`config.mk`:
```
export PLATFORM = ihp-sg13g2
export DESIGN_NAME = vm3_mux_tx
export DESIGN_NICKNAME = d
export VERILOG_FILES = /design/src/rtl/vm3_mux_pkg.sv /design/src/rtl/vm3_mux_clkdiv.sv /design/src/rtl/vm3_mux_tx.sv
export SDC_FILE = /design/constraint.sdc
export NUM_CORES = 1
export LEC_CHECK = 0
export ABC_AREA = 0
export BUFFER_PORTS_ARGS = -buffer_cell sg13g2_buf_2
export CORE_MARGIN = 20
export CORE_UTILIZATION = 25
export CTS_BUF_LIST = sg13g2_buf_4
export DETAILED_ROUTE_END_ITERATION = 8
export PLACE_DENSITY = 0.52
export SETUP_SLACK_MARGIN = 0.4
export SYNTH_ARGS = -nofsm -noshare
export SYNTH_HDL_FRONTEND = slang
export SYNTH_SLANG_ARGS = --single-unit
```
`constraint.sdc`:
```
create_clock -name CLK -period 2.1 [get_ports CLK]
set_input_delay 0 -clock CLK [delete_from_list [all_inputs] [get_ports CLK]]
set_output_delay 0 -clock CLK [all_outputs]
set_load 0.05 [all_outputs]
```
`src/rtl/vm3_mux_pkg.sv`:
```
// Shared constants and frame helpers for the VM3 3-wire mux link serializer.
package vm3_mux_pkg;
  localparam int         NSLOT    = 4;
  localparam int         SLOT_W   = $clog2(NSLOT);
  localparam logic [1:0] STB_SLOT = 2'd3;

  localparam int F_DCLO   = 7;
  localparam int F_ACLO   = 6;
  localparam int F_HALT   = 5;
  localparam int F_EVNT   = 4;
  localparam int F_IRQ_HI = 3;
  localparam int F_IRQ_LO = 0;

  localparam logic [1:0] MX_IDLE = 2'b11;

  typedef logic [7:0] frame_t;

  // Link levels are inverted: 1 on the wire means deasserted.
  function automatic frame_t packFrame(input logic dclo, input logic aclo,
                                       input logic halt, input logic evnt,
                                       input logic [3:0] irq);
    frame_t f;
    f[F_DCLO]              = ~dclo;
    f[F_ACLO]              = ~aclo;
    f[F_HALT]              = ~halt;
    f[F_EVNT]              = ~evnt;
    f[F_IRQ_HI:F_IRQ_LO]   = ~irq;
    return f;
  endfunction

  function automatic logic [1:0] slotBits(input frame_t f, input logic [SLOT_W-1:0] s);
    case (s)
      2'd0:    return f[7:6];
      2'd1:    return f[5:4];
      2'd2:    return f[3:2];
      default: return f[1:0];
    endcase
  endfunction
endpackage

```
`src/rtl/vm3_mux_clkdiv.sv`:
```
// MCLK generator: DIV CLK cycles per half-period, plus the update strobes
// that sit one CLK after each MCLK edge.
module vm3_mux_clkdiv #(
  parameter int DIV = 2
) (
  input  logic CLK,
  input  logic nRST,
  output logic MCLK,
  output logic upd_lo,
  output logic upd_hi,
  output logic rise
);
  generate
    if (DIV < 2) begin : g_badDiv
      $error("vm3_mux_clkdiv: DIV must be >= 2");
    end
  endgenerate

  localparam int HW = $clog2(DIV);

  logic [HW-1:0] hc;
  logic          ph;
  logic          last;

  assign last = (hc == HW'(DIV - 1));

  always_ff @(posedge CLK or negedge nRST) begin
    if (!nRST) begin
      hc <= '0;
      ph <= 1'b0;
    end else if (last) begin
      hc <= '0;
      ph <= ~ph;
    end else begin
      hc <= hc + 1'b1;
    end
  end

  assign MCLK   = ph;
  assign upd_lo = (hc == '0) && !ph;
  assign upd_hi = (hc == '0) &&  ph;
  assign rise   = last && !ph;
endmodule

```
`src/rtl/vm3_mux_tx.sv`:
```
// Serializes DCLO/ACLO/HALT/EVNT/IRQ into 4-slot frames on MXOUT and
// time-shares the high MCLK phase for DMR/SACK.
module vm3_mux_tx
  import vm3_mux_pkg::*;
#(
  parameter int DIV = 2
) (
  input  logic       CLK,
  input  logic       nRST,
  input  logic       DCLO,
  input  logic       ACLO,
  input  logic       HALT,
  input  logic       EVNT,
  input  logic [3:0] IRQ,
  input  logic       DMR,
  input  logic       SACK,
  output logic       MCLK,
  output logic [1:0] MXOUT,
  output logic       MXSTB,
  output logic       FRAME,
  output logic       LINKUP
);
  logic              upd_lo, upd_hi, rise;
  logic [SLOT_W-1:0] slot;
  frame_t            snap;
  frame_t            frm;

  vm3_mux_clkdiv #(.DIV(DIV)) u_clkdiv (
    .CLK    (CLK),
    .nRST   (nRST),
    .MCLK   (MCLK),
    .upd_lo (upd_lo),
    .upd_hi (upd_hi),
    .rise   (rise)
  );

  // Slot 0 drives straight from the fresh snapshot so the frame stays coherent.
  assign frm = (slot == '0) ? packFrame(DCLO, ACLO, HALT, EVNT, IRQ) : snap;

  always_ff @(posedge CLK or negedge nRST) begin
    if (!nRST) begin
      slot   <= '0;
      snap   <= 8'hFF;
      MXOUT  <= MX_IDLE;
      MXSTB  <= 1'b0;
      FRAME  <= 1'b0;
      LINKUP <= 1'b0;
    end else begin
      FRAME <= 1'b0;
      if (upd_lo) begin
        if (slot == '0) snap <= frm;
        MXOUT <= slotBits(frm, slot);
        MXSTB <= (slot == STB_SLOT);
        FRAME <= (slot == STB_SLOT);
        slot  <= slot + 1'b1;
      end else if (upd_hi) begin
        MXOUT <= {~SACK, ~DMR};
      end
      if (rise && MXSTB) LINKUP <= 1'b1;
    end
  end
endmodule

```
`ihp-sg13g2_excerpts/config.mk`:
```
# Some lines of ihp-sg13g2/config.mk
# A value set with ?= is a default, which the design's own settings replace.
export DONT_USE_CELLS += \
sg13g2_lgcp_1 \
sg13g2_sighold \
sg13g2_slgcp_1 \
sg13g2_dfrbp_2
export MIN_ROUTING_LAYER    ?= Metal2
export MAX_ROUTING_LAYER    ?= Metal5
```
`ihp-sg13g2_excerpts/tech.lef`:
```
# Some lines of ihp-sg13g2/lef/sg13g2_tech.lef
LAYER Metal2
  TYPE ROUTING ;
  DIRECTION VERTICAL ;
  PITCH 0.48 ;
  WIDTH 0.20 ;
END Metal2
LAYER Metal3
  TYPE ROUTING ;
  DIRECTION HORIZONTAL ;
  PITCH 0.42 ;
  WIDTH 0.20 ;
END Metal3
LAYER Metal4
  TYPE ROUTING ;
  DIRECTION VERTICAL ;
  PITCH 0.48 ;
  WIDTH 0.20 ;
END Metal4
LAYER Metal5
  TYPE ROUTING ;
  DIRECTION HORIZONTAL ;
  PITCH 0.42 ;
  WIDTH 0.20 ;
END Metal5
# Some lines of ihp-sg13g2/lef/sg13g2_stdcell.lef
SITE CoreSite
  CLASS CORE ;
  SIZE 0.48 BY 3.78 ;
END CoreSite
```
`ihp-sg13g2_excerpts/setRC.tcl`:
```
# Some lines of ihp-sg13g2/setRC.tcl
# Resistance in kohm and capacitance in pF, per um of wire. Final timing uses extracted values instead.
set_layer_rc -layer Metal2 -resistance 2.53519E-03 -capacitance 1.69121E-04
set_layer_rc -layer Metal3 -resistance 1.54329E-03 -capacitance 1.82832E-04
set_layer_rc -layer Metal4 -resistance 6.31424E-04 -capacitance 1.66454E-04
set_layer_rc -layer Metal5 -resistance 6.84051E-04 -capacitance 8.57431E-05
set_wire_rc -signal -resistance 2.07259E-03 -capacitance 1.73072E-04
set_wire_rc -clock -resistance 2.48603E-03 -capacitance 1.44812E-04
```
`ihp-sg13g2_excerpts/cells.lib`:
```
/* Parts of the Liberty data used for synthesis and timing (excerpt, values as in the source). It
   holds, for a selection of cell families, the type with the most instances after synthesis (run
   1). It also covers part of the worst setup path after synthesis (run 1). Delay tables are given
   for some arcs of that path, cut to the rows and columns near its slews and loads. Where several
   tables fit an arc's edges, the slowest sets its delay; tables that set no delay on this path are
   left out. Everything else is left out. */
/* ihp-sg13g2/lib/sg13g2_stdcell_typ_1p20V_25C.lib */
library (sg13g2_stdcell_typ_1p20V_25C) {
  delay_model : table_lookup;
  capacitive_load_unit (1,pf);
  leakage_power_unit : "1pW";
  time_unit : "1ns";
  voltage_unit : "1V";
  nom_temperature : 25;
  nom_voltage : 1.2;
  operating_conditions (sg13g2_stdcell_typ_1p20V_25C) {
    process : 1;
    temperature : 25;
    voltage : 1.2;
  }
  lu_table_template (TIMING_DELAY_7x7ds1) {
    variable_1 : input_net_transition;
    variable_2 : total_output_net_capacitance;
  }
  cell (sg13g2_buf_8) {
    area : 23.5872;
    cell_leakage_power : 692.69;
    pin (X) {
      direction : "output";
      function : "A";
      timing () {
        related_pin : "A";
        timing_sense : positive_unate;
        timing_type : combinational;
        cell_fall (TIMING_DELAY_7x7ds1) {
          index_1 ("0.0966, 0.174, 0.3294");
          index_2 ("0.001, 0.1872");
          values ( \
            "0.100198, 0.166951", \
            "0.124937, 0.193854", \
            "0.160674, 0.234479" \
          );
        }
      }
    }
    pin (A) {
      direction : "input";
      capacitance : 0.00856578;
    }
  }
  cell (sg13g2_dfrbpq_1) {
    area : 48.9888;
    cell_leakage_power : 510.516;
    pin (Q) {
      direction : "output";
      function : "IQ";
      timing () {
        related_pin : "CLK";
        timing_sense : non_unate;
        timing_type : rising_edge;
        cell_fall (TIMING_DELAY_7x7ds1) {
          index_1 ("0.0186, 0.0966");
          index_2 ("0.0234, 0.039, 0.0648, 0.108");
          values ( \
            "0.209118, 0.243731, 0.300859, 0.396453", \
            "0.246853, 0.281603, 0.338701, 0.434144" \
          );
        }
      }
    }
    pin (CLK) {
      direction : "input";
      capacitance : 0.00276968;
    }
    pin (D) {
      direction : "input";
      capacitance : 0.00141962;
    }
    pin (RESET_B) {
      direction : "input";
      capacitance : 0.00508666;
    }
    ff (IQ,IQN) {
      clear : "RESET_B'";
      clocked_on : "CLK";
      next_state : "D";
    }
  }
  cell (sg13g2_inv_1) {
    area : 5.4432;
    cell_leakage_power : 63.0032;
    pin (Y) {
      direction : "output";
      function : "!(A)";
    }
    pin (A) {
      direction : "input";
      capacitance : 0.00286745;
    }
  }
  cell (sg13g2_mux2_1) {
    area : 18.144;
    cell_leakage_power : 246.339;
    pin (X) {
      direction : "output";
      function : "(!S*A0)+(S*A1)";
      timing () {
        related_pin : "S";
        timing_sense : negative_unate;
        timing_type : combinational;
        when : "(A0 * !A1)";
        cell_fall (TIMING_DELAY_7x7ds1) {
          index_1 ("0.0966, 0.174, 0.3294");
          index_2 ("0.001, 0.0234, 0.039");
          values ( \
            "0.171992, 0.237997, 0.274246", \
            "0.193266, 0.259153, 0.295551", \
            "0.223782, 0.289763, 0.326061" \
          );
        }
      }
    }
    pin (A0) {
      direction : "input";
      capacitance : 0.00278055;
    }
    pin (A1) {
      direction : "input";
      capacitance : 0.00288461;
    }
    pin (S) {
      direction : "input";
      capacitance : 0.00505031;
    }
  }
  cell (sg13g2_nand2b_1) {
    area : 9.072;
    cell_leakage_power : 128.618;
    pin (Y) {
      direction : "output";
      function : "!(!A_N*B)";
    }
    pin (A_N) {
      direction : "input";
      capacitance : 0.00224218;
    }
    pin (B) {
      direction : "input";
      capacitance : 0.00302537;
    }
  }
  cell (sg13g2_nor4_2) {
    area : 21.7728;
    pin (Y) {
      direction : "output";
      function : "!(A+B+C+D)";
      timing () {
        related_pin : "D";
        timing_sense : negative_unate;
        timing_type : combinational;
        cell_rise (TIMING_DELAY_7x7ds1) {
          index_1 ("0.0186, 0.0966, 0.174");
          index_2 ("0.001, 0.0468, 0.078");
          values ( \
            "0.0622659, 0.339914, 0.524625", \
            "0.0865372, 0.365531, 0.550956", \
            "0.10441, 0.392836, 0.578081" \
          );
        }
      }
    }
    pin (A) {
      direction : "input";
      capacitance : 0.00575888;
    }
    pin (B) {
      direction : "input";
      capacitance : 0.00571716;
    }
    pin (C) {
      direction : "input";
      capacitance : 0.00567206;
    }
    pin (D) {
      direction : "input";
      capacitance : 0.00553397;
    }
  }
}
```
======== Cells and area after synthesis (run 1), for the excerpt's cell types ========
instances and area
  cell                           number  area (µm²)
  dfrbpq_1                       15      734.8
  mux2_1                         6       108.9
  nand2b_1                       4       36.3
  inv_1                          3       16.3
  buf_8                          2       47.2
  nor4_2                         1       21.8
  types not in the excerpt (11)  15      253.9
  total                          46      1219.2

======== Slew, load and delay along the worst setup path after synthesis (run 1) ========
Ideal clock, no wire load.
launch
  path type ............................... reg2reg
  clock arrival at the launching flip-flop .. 0.0000 ns
arcs
  cell      arc     transitions  input transition (ns)  output load (pF)  arc delay (ns)
  dfrbpq_1  CLK->Q  rise->fall   0.0000                 0.0584            0.2777
  buf_8     A->X    fall->fall   0.1830                 0.0291            0.1374
  nor4_2    D->Y    fall->rise   0.0330                 0.0306            0.2462
  mux2_1    S->X    rise->fall   0.3121                 0.0014            0.2217
at the end point
  arrival time ............................ 0.8830 ns
  required time ........................... 1.9784 ns
  setup slack ............................. 1.0953 ns

==> results of run 1 <==
critical path, delay by kind of cell, from the launching register on:
kind / cells / cell delay, ns
flip-flops: 1 / 0.24
AND/OR/NAND/NOR: 1 / 0.38
multiplexers: 1 / 0.24
worst paths after layout:
check,depth (start not counted),to
setup / recovery,2,snap[5]$_DFFE_PN1P_
hold / removal,2,snap[0]$_DFFE_PN1P_
setup reg to reg,2,snap[5]$_DFFE_PN1P_
hold reg to reg,1,LINKUP$_DFFE_PN0P_
max in group asynchronous,4,LINKUP$_DFFE_PN0P_
min in group asynchronous,2,snap[3]$_DFFE_PN1P_
cells in the final DEF (no fill, tap or decap):
cell,netlist,layout
mux4_1,2,2
nor4_2,1,1
a22oi_1,2,2
inv_1,3,4
mux2_1,6,6
buf_1,0,4
o21ai_1,1,1
nand3b_1,1,1
and3_1,1,1
dfrbpq_1,15,15
buf_2,0,17
xnor2_1,1,1
a21oi_1,2,2
buf_4,0,5
nor2_1,1,1
nand2b_1,4,4
xor2_1,2,2
dlygate4sd3_1,0,2
nand2_1,1,1
through the flow:
| step | power [uW] | hold slack [ns] | cells | setup slack [ns] | instance area [um2] |
|---|---|---|---|---|---|
| after detailed placement | 410 | 0.165 | 64 | 1.10 | 1310 |
| after global placement | 409 | 0.166 | 64 | 1.14 | 1310 |
| after floorplan | 396 | 0.0970 | 46 | 1.10 | 1220 |
| after global routing | 582 | 0.000313 | 72 | 1.05 | 1420 |
| final | 563 | 0.00534 | 72 | 1.11 | 1420 |
| after CTS | 567 | 0.00172 | 71 | 1.09 | 1400 |
timing repair:
| item | in CTS | in global routing |
|---|---|---|
| hold buffers | 1 | 1 |
| hold endpoints to repair | 1 | 1 |
| endpoints found under the setup margin | 0 | 0 |
routing by layer:
metal   track usage [%]  part of all wire (%)  vias to the layer above
Metal4                0                  0.88                        0
Metal5                0                     0                        -
Metal1                -                     -                      227
Metal2             5.25                    43                      180
Metal3             4.70                    56                        2
state kept, by name, summed over array words and instances (netlist names):
register / cells
u_clkdiv.MCLK: 1
FRAME: 1
snap: 6
LINKUP: 1
u_clkdiv.hc: 1
MXOUT: 2
MXSTB: 1
slot: 2
logic make-up after synthesis:
family / count (synthesis) / share of synthesized area, %
compound gates: 5 / 4.01
xor+xnor: 3 / 3.57
buf+inv: 6 / 8.93
flops: 15 / 60.3
mux: 8 / 15.2
simple gates: 9 / 8.04
power by group:
| part | internal, uW | switching (uW) | total, uW |
|---|---|---|---|
| Clock | 88.4 | 66.7 | 155 |
| Sequential | 381 | 2.16 | 383 |
| Combinational | 13.6 | 11.0 | 24.6 |
| Total | 483 | 79.9 | 563 |
final cells by class:
type                            count  share of cell area (%)
Clock buffer                        5                    5.11
Clock inverter                      1                   0.383
Inverter                            3                    1.15
Multi-Input combinational cell     25                    26.4
Sequential cell                    15                    51.7
Timing Repair Buffer               23                    15.2
==> metrics.yaml, run 1 <==
status: "finished, final reports clean"
final_core_util_pct: 31.8
yosys.cell_count.top_type: "dfrbpq_1"
grtUsageTotal_pct: 2.48
drive_above_1_share_pct: 31.9
grt_max_degree: 9
drv_cap: 0
r2r_start: "slot[0]$_DFFE_PN0P_"
cts_resized: 0
drc: 0
finalClockSkew_ns: 0.00193
routed-wl-metal3_mm: 1.08
seq_area_frac_synth_pct: 60.3
tightest_slew_ns: 0.398
antenna_found_initial: 0
p_per_area_mw_per_mm2: 396
initial_core_util_pct: 27.3
nets: 85
dp_hpwl_mm: 1.51
yosys_warnings: 1
setup_violations: 0
post-cts-setup-buffers: 0
gp_congestion: 0.494
clock_path_buffers: 2
hold_viol: 0
synth_top_area_share_pct: 60.3
syn_nets: 58
startpoint: "slot[0]$_DFFE_PN0P_"
multiInputGateArea_um2: 376
drv_fanout: 0
grt_pass1_wl_mm: 3.01
crit_arrival_ns: 1.05
firstDrtPassIters: 4
min_period_over_period_pct: 46.9
route.metal4.wl_um: 17
drtIter0Drc: 22
clock.fmax_mhz: 1010
numCtsBuffers: 5
syn_inst: 46
first_global_vias: 464
fillers: 297
n_antenna_cell: 0
crit_type: "reg -> reg"
slew_viol_final: 0
seqCellArea_um2: 735
post_drt_wl_per_cell_um: 26.7
r2r_slack_ns: 1.11
maxSlewHeadroom_pct: 84.1
insertion_delay_ns: 0.18
synth-main-ff-cell: "dfrbpq_1"
endpoint_kind: "register"
cts_root_buffer: "buf_4"
peakVddDrop_uv: 920
cp_max_fo: 6
rows: 17
die_w_um: 110
drt-total-wl_mm: 1.92
mappedNetlistArea_mm2: 0.00122
die_h_um: 110
pin_count: 18
grt.overflow.total: 0
h-tree-depth: 2
dieArea_mm2: 0.0121
via_count: 409
synth_seq_cells: 15
hp-class: "in -> reg"
fin_setup_tns_ns: 0
tap_cells: 0
crit_slowest_cell: "nor4_2"
clk_pin_slew_ns: 0.03
syn_to_final_growth_pct: 16.5
coreArea_mm2: 0.00447
finalCriticalPeriod_ns: 0.986
cts_sinks: 15
cpPeakStageDelay_ns: 0.38
cp-start-kind: "register"
yosysUniqueCellTypes: 17
required_ns: 2.17
metal2_length_um: 825
leakagePower_uw: 0.198
cp_cell_sequence: "nor4_2 > mux2_1"
numPortBuffers: 17
ant_nets: 0
yosys-top-cells-area: "dfrbpq_1 60%, mux2_1 8.9%, mux4_1 6.3%"
tritoncts: "done"
synthTopCellsByCount: "15 x dfrbpq_1, 6 x mux2_1, 4 x nand2b_1"
hp-start: "IRQ[0]"
avgSynthCellArea_um2: 26.5
yosysTopAreaCell: "dfrbpq_1"
rsz0062_at_grt: "no"
viasPerCell: 5.68
Power figures use the tool's default switching activity.
==> inputs of run 2 (changes only) <==
- ABC_AREA: 0 -> 1
- clock period: 2.1 -> 1 ns (I/O delays scaled with it)
==> run 2 against run 1 <==
Net effect:
- clock power increased by 120%
- largest power group unchanged
- sequential share of layout area fell by 8.4 points
- worst hold slack better by 0.0044 ns
- combinational power grew to 2.5 times the previous value
- synthesized cell count up 65%
- highest routed layer is now Metal3
==> metrics.yaml, run 2 <==
die_w_um: 111  # was 110 um
cp_max_fo: 8  # was 6
power_frac_seq_pct: 66.6  # was 68.0%
holdPathStages: 2  # unchanged
n_antenna_cell: 0  # unchanged
dieArea_mm2: 0.0124  # was 0.0121 mm2
synthTopCellsByCount: "15 x dfrbpq_1, 10 x inv_1, 10 x nand2_1"  # was 15 x dfrbpq_1, 6 x mux2_1, 4 x nand2b_1
largest_register_ffs: 6  # unchanged
route.metal4.wl_um: 0  # was 17 um
power_frac_comb_pct: 5.1  # was 4.4%
clkPwrFrac_pct: 28.2  # was 27.6%
status: "finished, final reports clean"  # unchanged
via_count: 578  # was 409
yosys-top-cells-area: "dfrbpq_1 58%, nand2_1 5.7%, inv_1 4.3%"  # was dfrbpq_1 60%, mux2_1 8.9%, mux4_1 6.3%
peakVddDrop_uv: 3530  # was 920 uV
final_common_cell: "buf_2"  # unchanged
fin_setup_tns_ns: 0  # unchanged
yosys_warnings: 1  # unchanged
grt_pass1_wl_mm: 3.75  # was 3.01 mm
drt-total-wl_mm: 2.57  # was 1.92 mm
leakagePower_uw: 0.201  # was 0.198 uW
grt.overflow.total: 0  # unchanged
mappedNetlistArea_mm2: 0.00127  # was 0.00122 mm2
grt_max_degree: 9  # unchanged
path_depth: 6  # was 2
finalClockSkew_ns: 0.00505  # was 0.00193 ns
p_per_area_mw_per_mm2: 708  # was 396 mW/mm2
crit_top_cell: "nor2_2"
drc: 0  # unchanged
synth_seq_cells: 15  # unchanged
crit_arrival_ns: 0.83  # was 1.05 ns
tritoncts: "done"  # unchanged
cts_sinks: 15  # unchanged
h-tree-depth: 2  # unchanged
synth_top_area_share_pct: 58.0  # was 60.3%
nets: 126  # was 85
syn_to_final_growth_pct: 34.8  # was 16.5%
antenna_found_initial: 0  # unchanged
maxSlewHeadroom_pct: 94.8  # was 84.1%
insertion_delay_ns: 0.19  # was 0.18 ns
setup_violations: 0  # unchanged
ant_nets: 0  # unchanged
numPortBuffers: 17  # unchanged
hold_viol: 0  # unchanged
slew_viol_final: 0  # unchanged
post_drt_wl_per_cell_um: 22.3  # was 26.7 um
cts_root_buffer: "buf_4"  # unchanged
yosysUniqueCellTypes: 18  # was 17
drive_above_1_share_pct: 37.4  # was 31.9%
seq_area_frac_synth_pct: 58.0  # was 60.3%
synth-main-ff-cell: "dfrbpq_1"  # unchanged
die_h_um: 111  # was 110 um
r2r_cells: 6  # was 2
cp_top_family: "flip-flops"  # was simple AND/OR/NAND/NOR gates
rsz0062_at_grt: "yes"  # was no
final_cell_mix: "20 x buf_2, 12 x dfrbpq_1, 11 x inv_1"  # was 17 x buf_2, 15 x dfrbpq_1, 6 x mux2_1
top_layer: "Metal3"  # was Metal4
cp-start-kind: "register"  # unchanged
numCtsBuffers: 5  # unchanged
syn_nets: 88  # was 58
largest_register: "snap"  # unchanged
place_worst_setup_slack_ns: 0.178  # was 1.10 ns
metal2_length_mm: 1.26  # was 825 um
clk_pin_slew_ns: 0.04  # was 0.03 ns
endpoint_kind: "register"  # unchanged
avgSynthCellArea_um2: 16.7  # was 26.5 um2
rows: 18  # was 17
intPower_uw: 1030  # was 483 uW
viasPerCell: 5.03  # was 5.68
switching_share_pct: 15.1  # was 14.2%
yosys.cell_count.top_type: "dfrbpq_1"  # unchanged
r2r_start: "slot[1]$_DFFE_PN0P_"  # was slot[0]$_DFFE_PN0P_
yosysTopAreaCell: "dfrbpq_1"  # unchanged
cp_cell_sequence: "nor2_2 > nand2_2 > buf_1 > inv_2 > nor2_2 > a21oi_1"  # was nor4_2 > mux2_1
firstDrtPassIters: 4  # unchanged
total_power_uw: 1210  # was 563 uW
r2r-end: "snap[0]$_DFFE_PN1P_"  # was snap[5]$_DFFE_PN1P_
pin_count: 18  # unchanged
cpPeakStageDelay_ns: 0.23  # was 0.38 ns
drv_cap: 0  # unchanged
final_cells: 115  # was 72
grtUsageTotal_pct: 2.97  # was 2.48%
coreArea_mm2: 0.00480  # was 0.00447 mm2
tightest_slew_ns: 0.130  # was 0.398 ns
routed-wl-metal3_mm: 1.31  # was 1.08 mm
min_to: "snap[4]$_DFFE_PN1P_"  # was snap[0]$_DFFE_PN1P_
first_global_vias: 610  # was 464
clock_path_buffers: 2  # unchanged
finalCriticalPeriod_ns: 0.768  # was 0.986 ns
min_period_over_period_pct: 76.8  # was 46.9%
p_sw_uw: 183  # was 79.9 uW
drtIter0Drc: 21  # was 22
syn_inst: 76  # was 46
gp_congestion: 0.491  # was 0.494
reg.largest.list: "snap (6), MXOUT (2), slot (2)"  # unchanged
hp-start: "EVNT"  # was IRQ[0]
crit_slowest_cell: "dfrbpq_2"  # was nor4_2
finalWorstSetupSlack_ns: 0.232  # was 1.11 ns
r2r_slack_ns: 0.23  # was 1.11 ns
clock.fmax_mhz: 1300  # was 1010 MHz
initial_core_util_pct: 26.4  # was 27.3%
tap_cells: 0  # unchanged
crit_type: "reg -> reg"  # unchanged
dp_hpwl_mm: 1.85  # was 1.51 mm
critical_path_buf_inv_count: 2  # was 0
hp-class: "in -> reg"  # unchanged
drv_fanout: 0  # unchanged
placed_cells: 95  # was 64
required_ns: 1.06  # was 2.17 ns
==> run 2: through the flow <==
stage	utilization [%]	instance area, um2	hold slack, ns
finish	35.6	1710	0.00978
detailed placement	30.0	1440	0.180
global route	35.6	1710	0.00774
global placement	30.0	1440	0.177
CTS	33.9	1630	0.00345
floorplan	-	1270	0.0970
==> run 2: cell type report <==
| cell class | instances | area (um2) |
|---|---|---|
| Clock inverter | 3 | 16.3 |
| Sequential cell | 15 | 740 |
| Inverter | 12 | 72.6 |
| Fill cell | 331 | 3090 |
| Timing Repair Buffer | 31 | 328 |
| Clock buffer | 5 | 72.6 |
| Multi-Input combinational cell | 49 | 477 |
==> run 2: per-layer routing <==
layer,track usage [%],vias to the layer above
Metal1,-,331
Metal3,5.70,0
Metal2,6.21,247
Metal4,0,0
Metal5,0,-
==> run 2: cells by family after synthesis <==
group | after synthesis | synth area share [%]
xor gates and xnor gates | 2 | 2.29
muxes | 2 | 2.87
buffers and inverters | 12 | 5.44
AOI/OAI and AO/OA | 10 | 7.45
DFF | 15 | 58.0
and+or+nand+nor | 35 | 23.9
==> run 2: how the worst max path moves through the flow <==
stage,startpoint,to
after floorplan,u_clkdiv.MCLK$_DFFE_PN0P_,snap[3]$_DFFE_PN1P_
after global placement,u_clkdiv.MCLK$_DFFE_PN0P_,snap[0]$_DFFE_PN1P_
after detailed placement,u_clkdiv.MCLK$_DFFE_PN0P_,snap[0]$_DFFE_PN1P_
after CTS,slot[0]$_DFFE_PN0P_,snap[3]$_DFFE_PN1P_
after global routing,slot[1]$_DFFE_PN0P_,snap[0]$_DFFE_PN1P_
final,slot[1]$_DFFE_PN0P_,snap[0]$_DFFE_PN1P_
==> run 2: timing repair <==
item | 4_1_cts | 5_1_grt
hold endpoints to repair | 2 | 1
pin swaps | 8 | 2
setup buffers | 6 | 3
gates resized for setup | 7 | 8
setup endpoints to repair | 12 | 15
hold buffers | 2 | 1
==> run 2: power groups by stage <==
stage / Sequential (uW) / Clock [uW] / Combinational (uW)
6_report: 806 / 341 / 61.9
4_1_cts: 805 / 348 / 59.4
3_3_place_gp: 812 / 0 / 52.6
3_5_place_dp: 812 / 0 / 53.2
5_1_grt: 806 / 374 / 67.9
2_1_floorplan: 811 / 0 / 23.5
==> run 2: worst register-to-register path, stage delays in order (launching register included) <==
cell	delay, ns
dfrbpq_2	0.23
nor2_2	0.12
nand2_2	0.07
buf_1	0.08
inv_2	0.05
nor2_2	0.03
a21oi_1	0.06
==> inputs of run 3 (changes only) <==
- ABC_AREA: 1 -> 0
- clock period: 1 -> 0.8 ns (I/O delays scaled with it)
==> run 3 against run 2 <==
Net effect:
- critical path depth decreased by 3
- via count decreased by 23%
- worst hold slack worse by 0.0062 ns
- sequential share of layout area up 2.7 points
- combinational power is 11% higher
==> metrics.yaml, run 3 (synthesis gave the netlist of run 1 again) <==
setup_violations: 0  # unchanged
clock.fmax_mhz: 1310  # was 1300 MHz
dieArea_mm2: 0.0121  # was 0.0124 mm2
endpoint_kind: "register"  # unchanged
numCtsBuffers: 5  # unchanged
clk_pin_slew_ns: 0.04  # about the same
tightest_slew_ns: 0.147  # was 0.130 ns
final_cell_mix: "14 x buf_2, 9 x dfrbpq_1, 8 x buf_4, 8 x buf_8"  # was 20 x buf_2, 12 x dfrbpq_1, 11 x inv_1
first_global_vias: 518  # was 610
largest_register_ffs: 6  # unchanged
antenna_found_initial: 0  # unchanged
hp-class: "in -> reg"  # unchanged
cp-start-kind: "register"  # unchanged
drv_fanout: 0  # unchanged
gp_congestion: 0.493  # was 0.491
n_antenna_cell: 0  # unchanged
h-tree-depth: 2  # unchanged
crit_slowest_cell: "dfrbpq_2"  # unchanged
die_w_um: 110  # was 111 um
leakagePower_uw: 0.190  # was 0.201 uW
status: "finished, final reports clean"  # unchanged
rsz0062_at_grt: "yes"  # unchanged
clock_path_buffers: 2  # unchanged
coreArea_mm2: 0.00447  # was 0.00480 mm2
maxSlewHeadroom_pct: 94.1  # was 94.8%
cp_max_fo: 6  # was 8
grt_max_degree: 9  # unchanged
ant_nets: 0  # unchanged
numPortBuffers: 17  # unchanged
finalCriticalPeriod_ns: 0.761  # was 0.768 ns
cp_cell_sequence: "nor4_2 > buf_8 > mux2_1"  # was nor2_2 > nand2_2 > buf_1 > inv_2 > nor2_2 > a21oi_1
pin_count: 18  # unchanged
final_common_cell: "buf_2"  # unchanged
p_per_area_mw_per_mm2: 924  # was 708 mW/mm2
viasPerCell: 5.56  # was 5.03
final_cells: 80  # was 115
via_count: 445  # was 578
crit_arrival_ns: 0.83  # about the same
placed_cells: 67  # was 95
min_period_over_period_pct: 95.1  # was 76.8%
grt_pass1_wl_mm: 3.33  # was 3.75 mm
drtIter0Drc: 10  # was 21
finalClockSkew_ns: 0.00413  # was 0.00505 ns
placed_area_mm2: 0.00136  # was 0.00144 mm2
reg.largest.list: "snap (6), MXOUT (2), slot (2)"  # unchanged
die_h_um: 110  # was 111 um
grtUsageTotal_pct: 2.66  # was 2.97%
drt-total-wl_mm: 2.08  # was 2.57 mm
insertion_delay_ns: 0.18  # was 0.19 ns
drc: 0  # unchanged
tritoncts: "done"  # unchanged
post_drt_wl_per_cell_um: 26.0  # was 22.3 um
rows: 17  # was 18
drive_above_1_share_pct: 48.8  # was 37.4%
cts_sinks: 15  # unchanged
grt.overflow.total: 0  # unchanged
dp_hpwl_mm: 1.51  # was 1.85 mm
cpPeakStageDelay_ns: 0.20  # was 0.23 ns
nets: 92  # was 126
initial_core_util_pct: 27.3  # was 26.4%
slew_viol_final: 0  # unchanged
hold_viol: 0  # unchanged
crit_type: "reg -> reg"  # unchanged
syn_to_final_growth_pct: 32.9  # was 34.8%
firstDrtPassIters: 2  # was 4
largest_register: "snap"  # unchanged
post-route-cell-area_mm2: 0.00162  # was 0.00171 mm2
peakVddDrop_uv: 2510  # was 3530 uV
tap_cells: 0  # unchanged
drv_cap: 0  # unchanged
required_ns: 0.87  # was 1.06 ns
cts_root_buffer: "buf_4"  # unchanged
run 3: cell types whose count changed in the layout (fill, tap and decap cells not counted), moves of 4 or more:
cell     before  now
buf_8         2    8
mux2_1        2    6
a21oi_1       6    2
inv_1        11    3
buf_2        20   14
nor2_2        7    0
nand3_1       6    0
nand2_1      10    1
run 3: worst paths after layout:
| kind | startpoint | endpoint | slack, ns | cells after the start |
|---|---|---|---|---|
| worst max-delay path | u_clkdiv.MCLK$_DFFE_PN0P_ | snap[0]$_DFFE_PN1P_ | 0.04 | 3 |
| worst min-delay path | IRQ[3] | snap[3]$_DFFE_PN1P_ | 0.004 | 2 |
| worst max register to register | u_clkdiv.MCLK$_DFFE_PN0P_ | snap[0]$_DFFE_PN1P_ | 0.04 | 3 |
| worst min register to register | LINKUP$_DFFE_PN0P_ | LINKUP$_DFFE_PN0P_ | 0.30 | 1 |
| max in group asynchronous | nRST | FRAME$_DFF_PN0_ | 0.52 | 2 |
| min in group asynchronous | nRST | snap[5]$_DFFE_PN1P_ | 0.07 | 1 |
run 3: worst max-delay path, delay by kind of cell (launching register included):
kind                   cells  cell delay [ns]
buffers and inverters      1             0.13
AND/OR/NAND/NOR            1             0.17
flip-flops                 1             0.20
multiplexers               1             0.15
run 3: layout make-up:
type / count / area (um2)
clock buffers: 5 / 72.6
repair buffers: 30 / 396
clock inverters: 2 / 10.9
flip-flops and latches: 15 / 746
fillers: 289 / 2850
multi-input cells: 25 / 376
inverters: 3 / 20.0
run 3: routing by layer:
layer	track usage [%]	wire, um
Metal2	5.77	988
Metal4	0	10
Metal3	4.93	1080
Metal5	0	0
run 3: repair_timing:
action	in CTS	in global routing
hold endpoints to repair	1	4
setup buffers	5	1
pin swaps	1	1
setup endpoints to repair	21	21
gates resized for setup	19	6
run 3: stage by stage:
step | hold WS [ns] | util [%] | worst slack, ns | TNS [ns] | power (uW)
2_1_floorplan | 0.0970 | - | -0.160 | -0.962 | 1040
3_3_place_gp | 0.188 | 30.5 | 0.0146 | 0 | 1080
3_5_place_dp | 0.189 | 30.5 | 0.0282 | 0 | 1080
4_1_cts | -0.00248 | 35.5 | 0.0387 | 0 | 1510
5_1_grt | -0.0122 | 36.2 | -0.00638 | -0.0168 | 1550
6_report | 0.00359 | 36.2 | 0.0394 | 0 | 1500
run 3: power breakdown:
part / switching, uW / internal (uW)
Combinational: 30.1 / 38.9
Clock: 182 / 236
Sequential: 5.91 / 1000
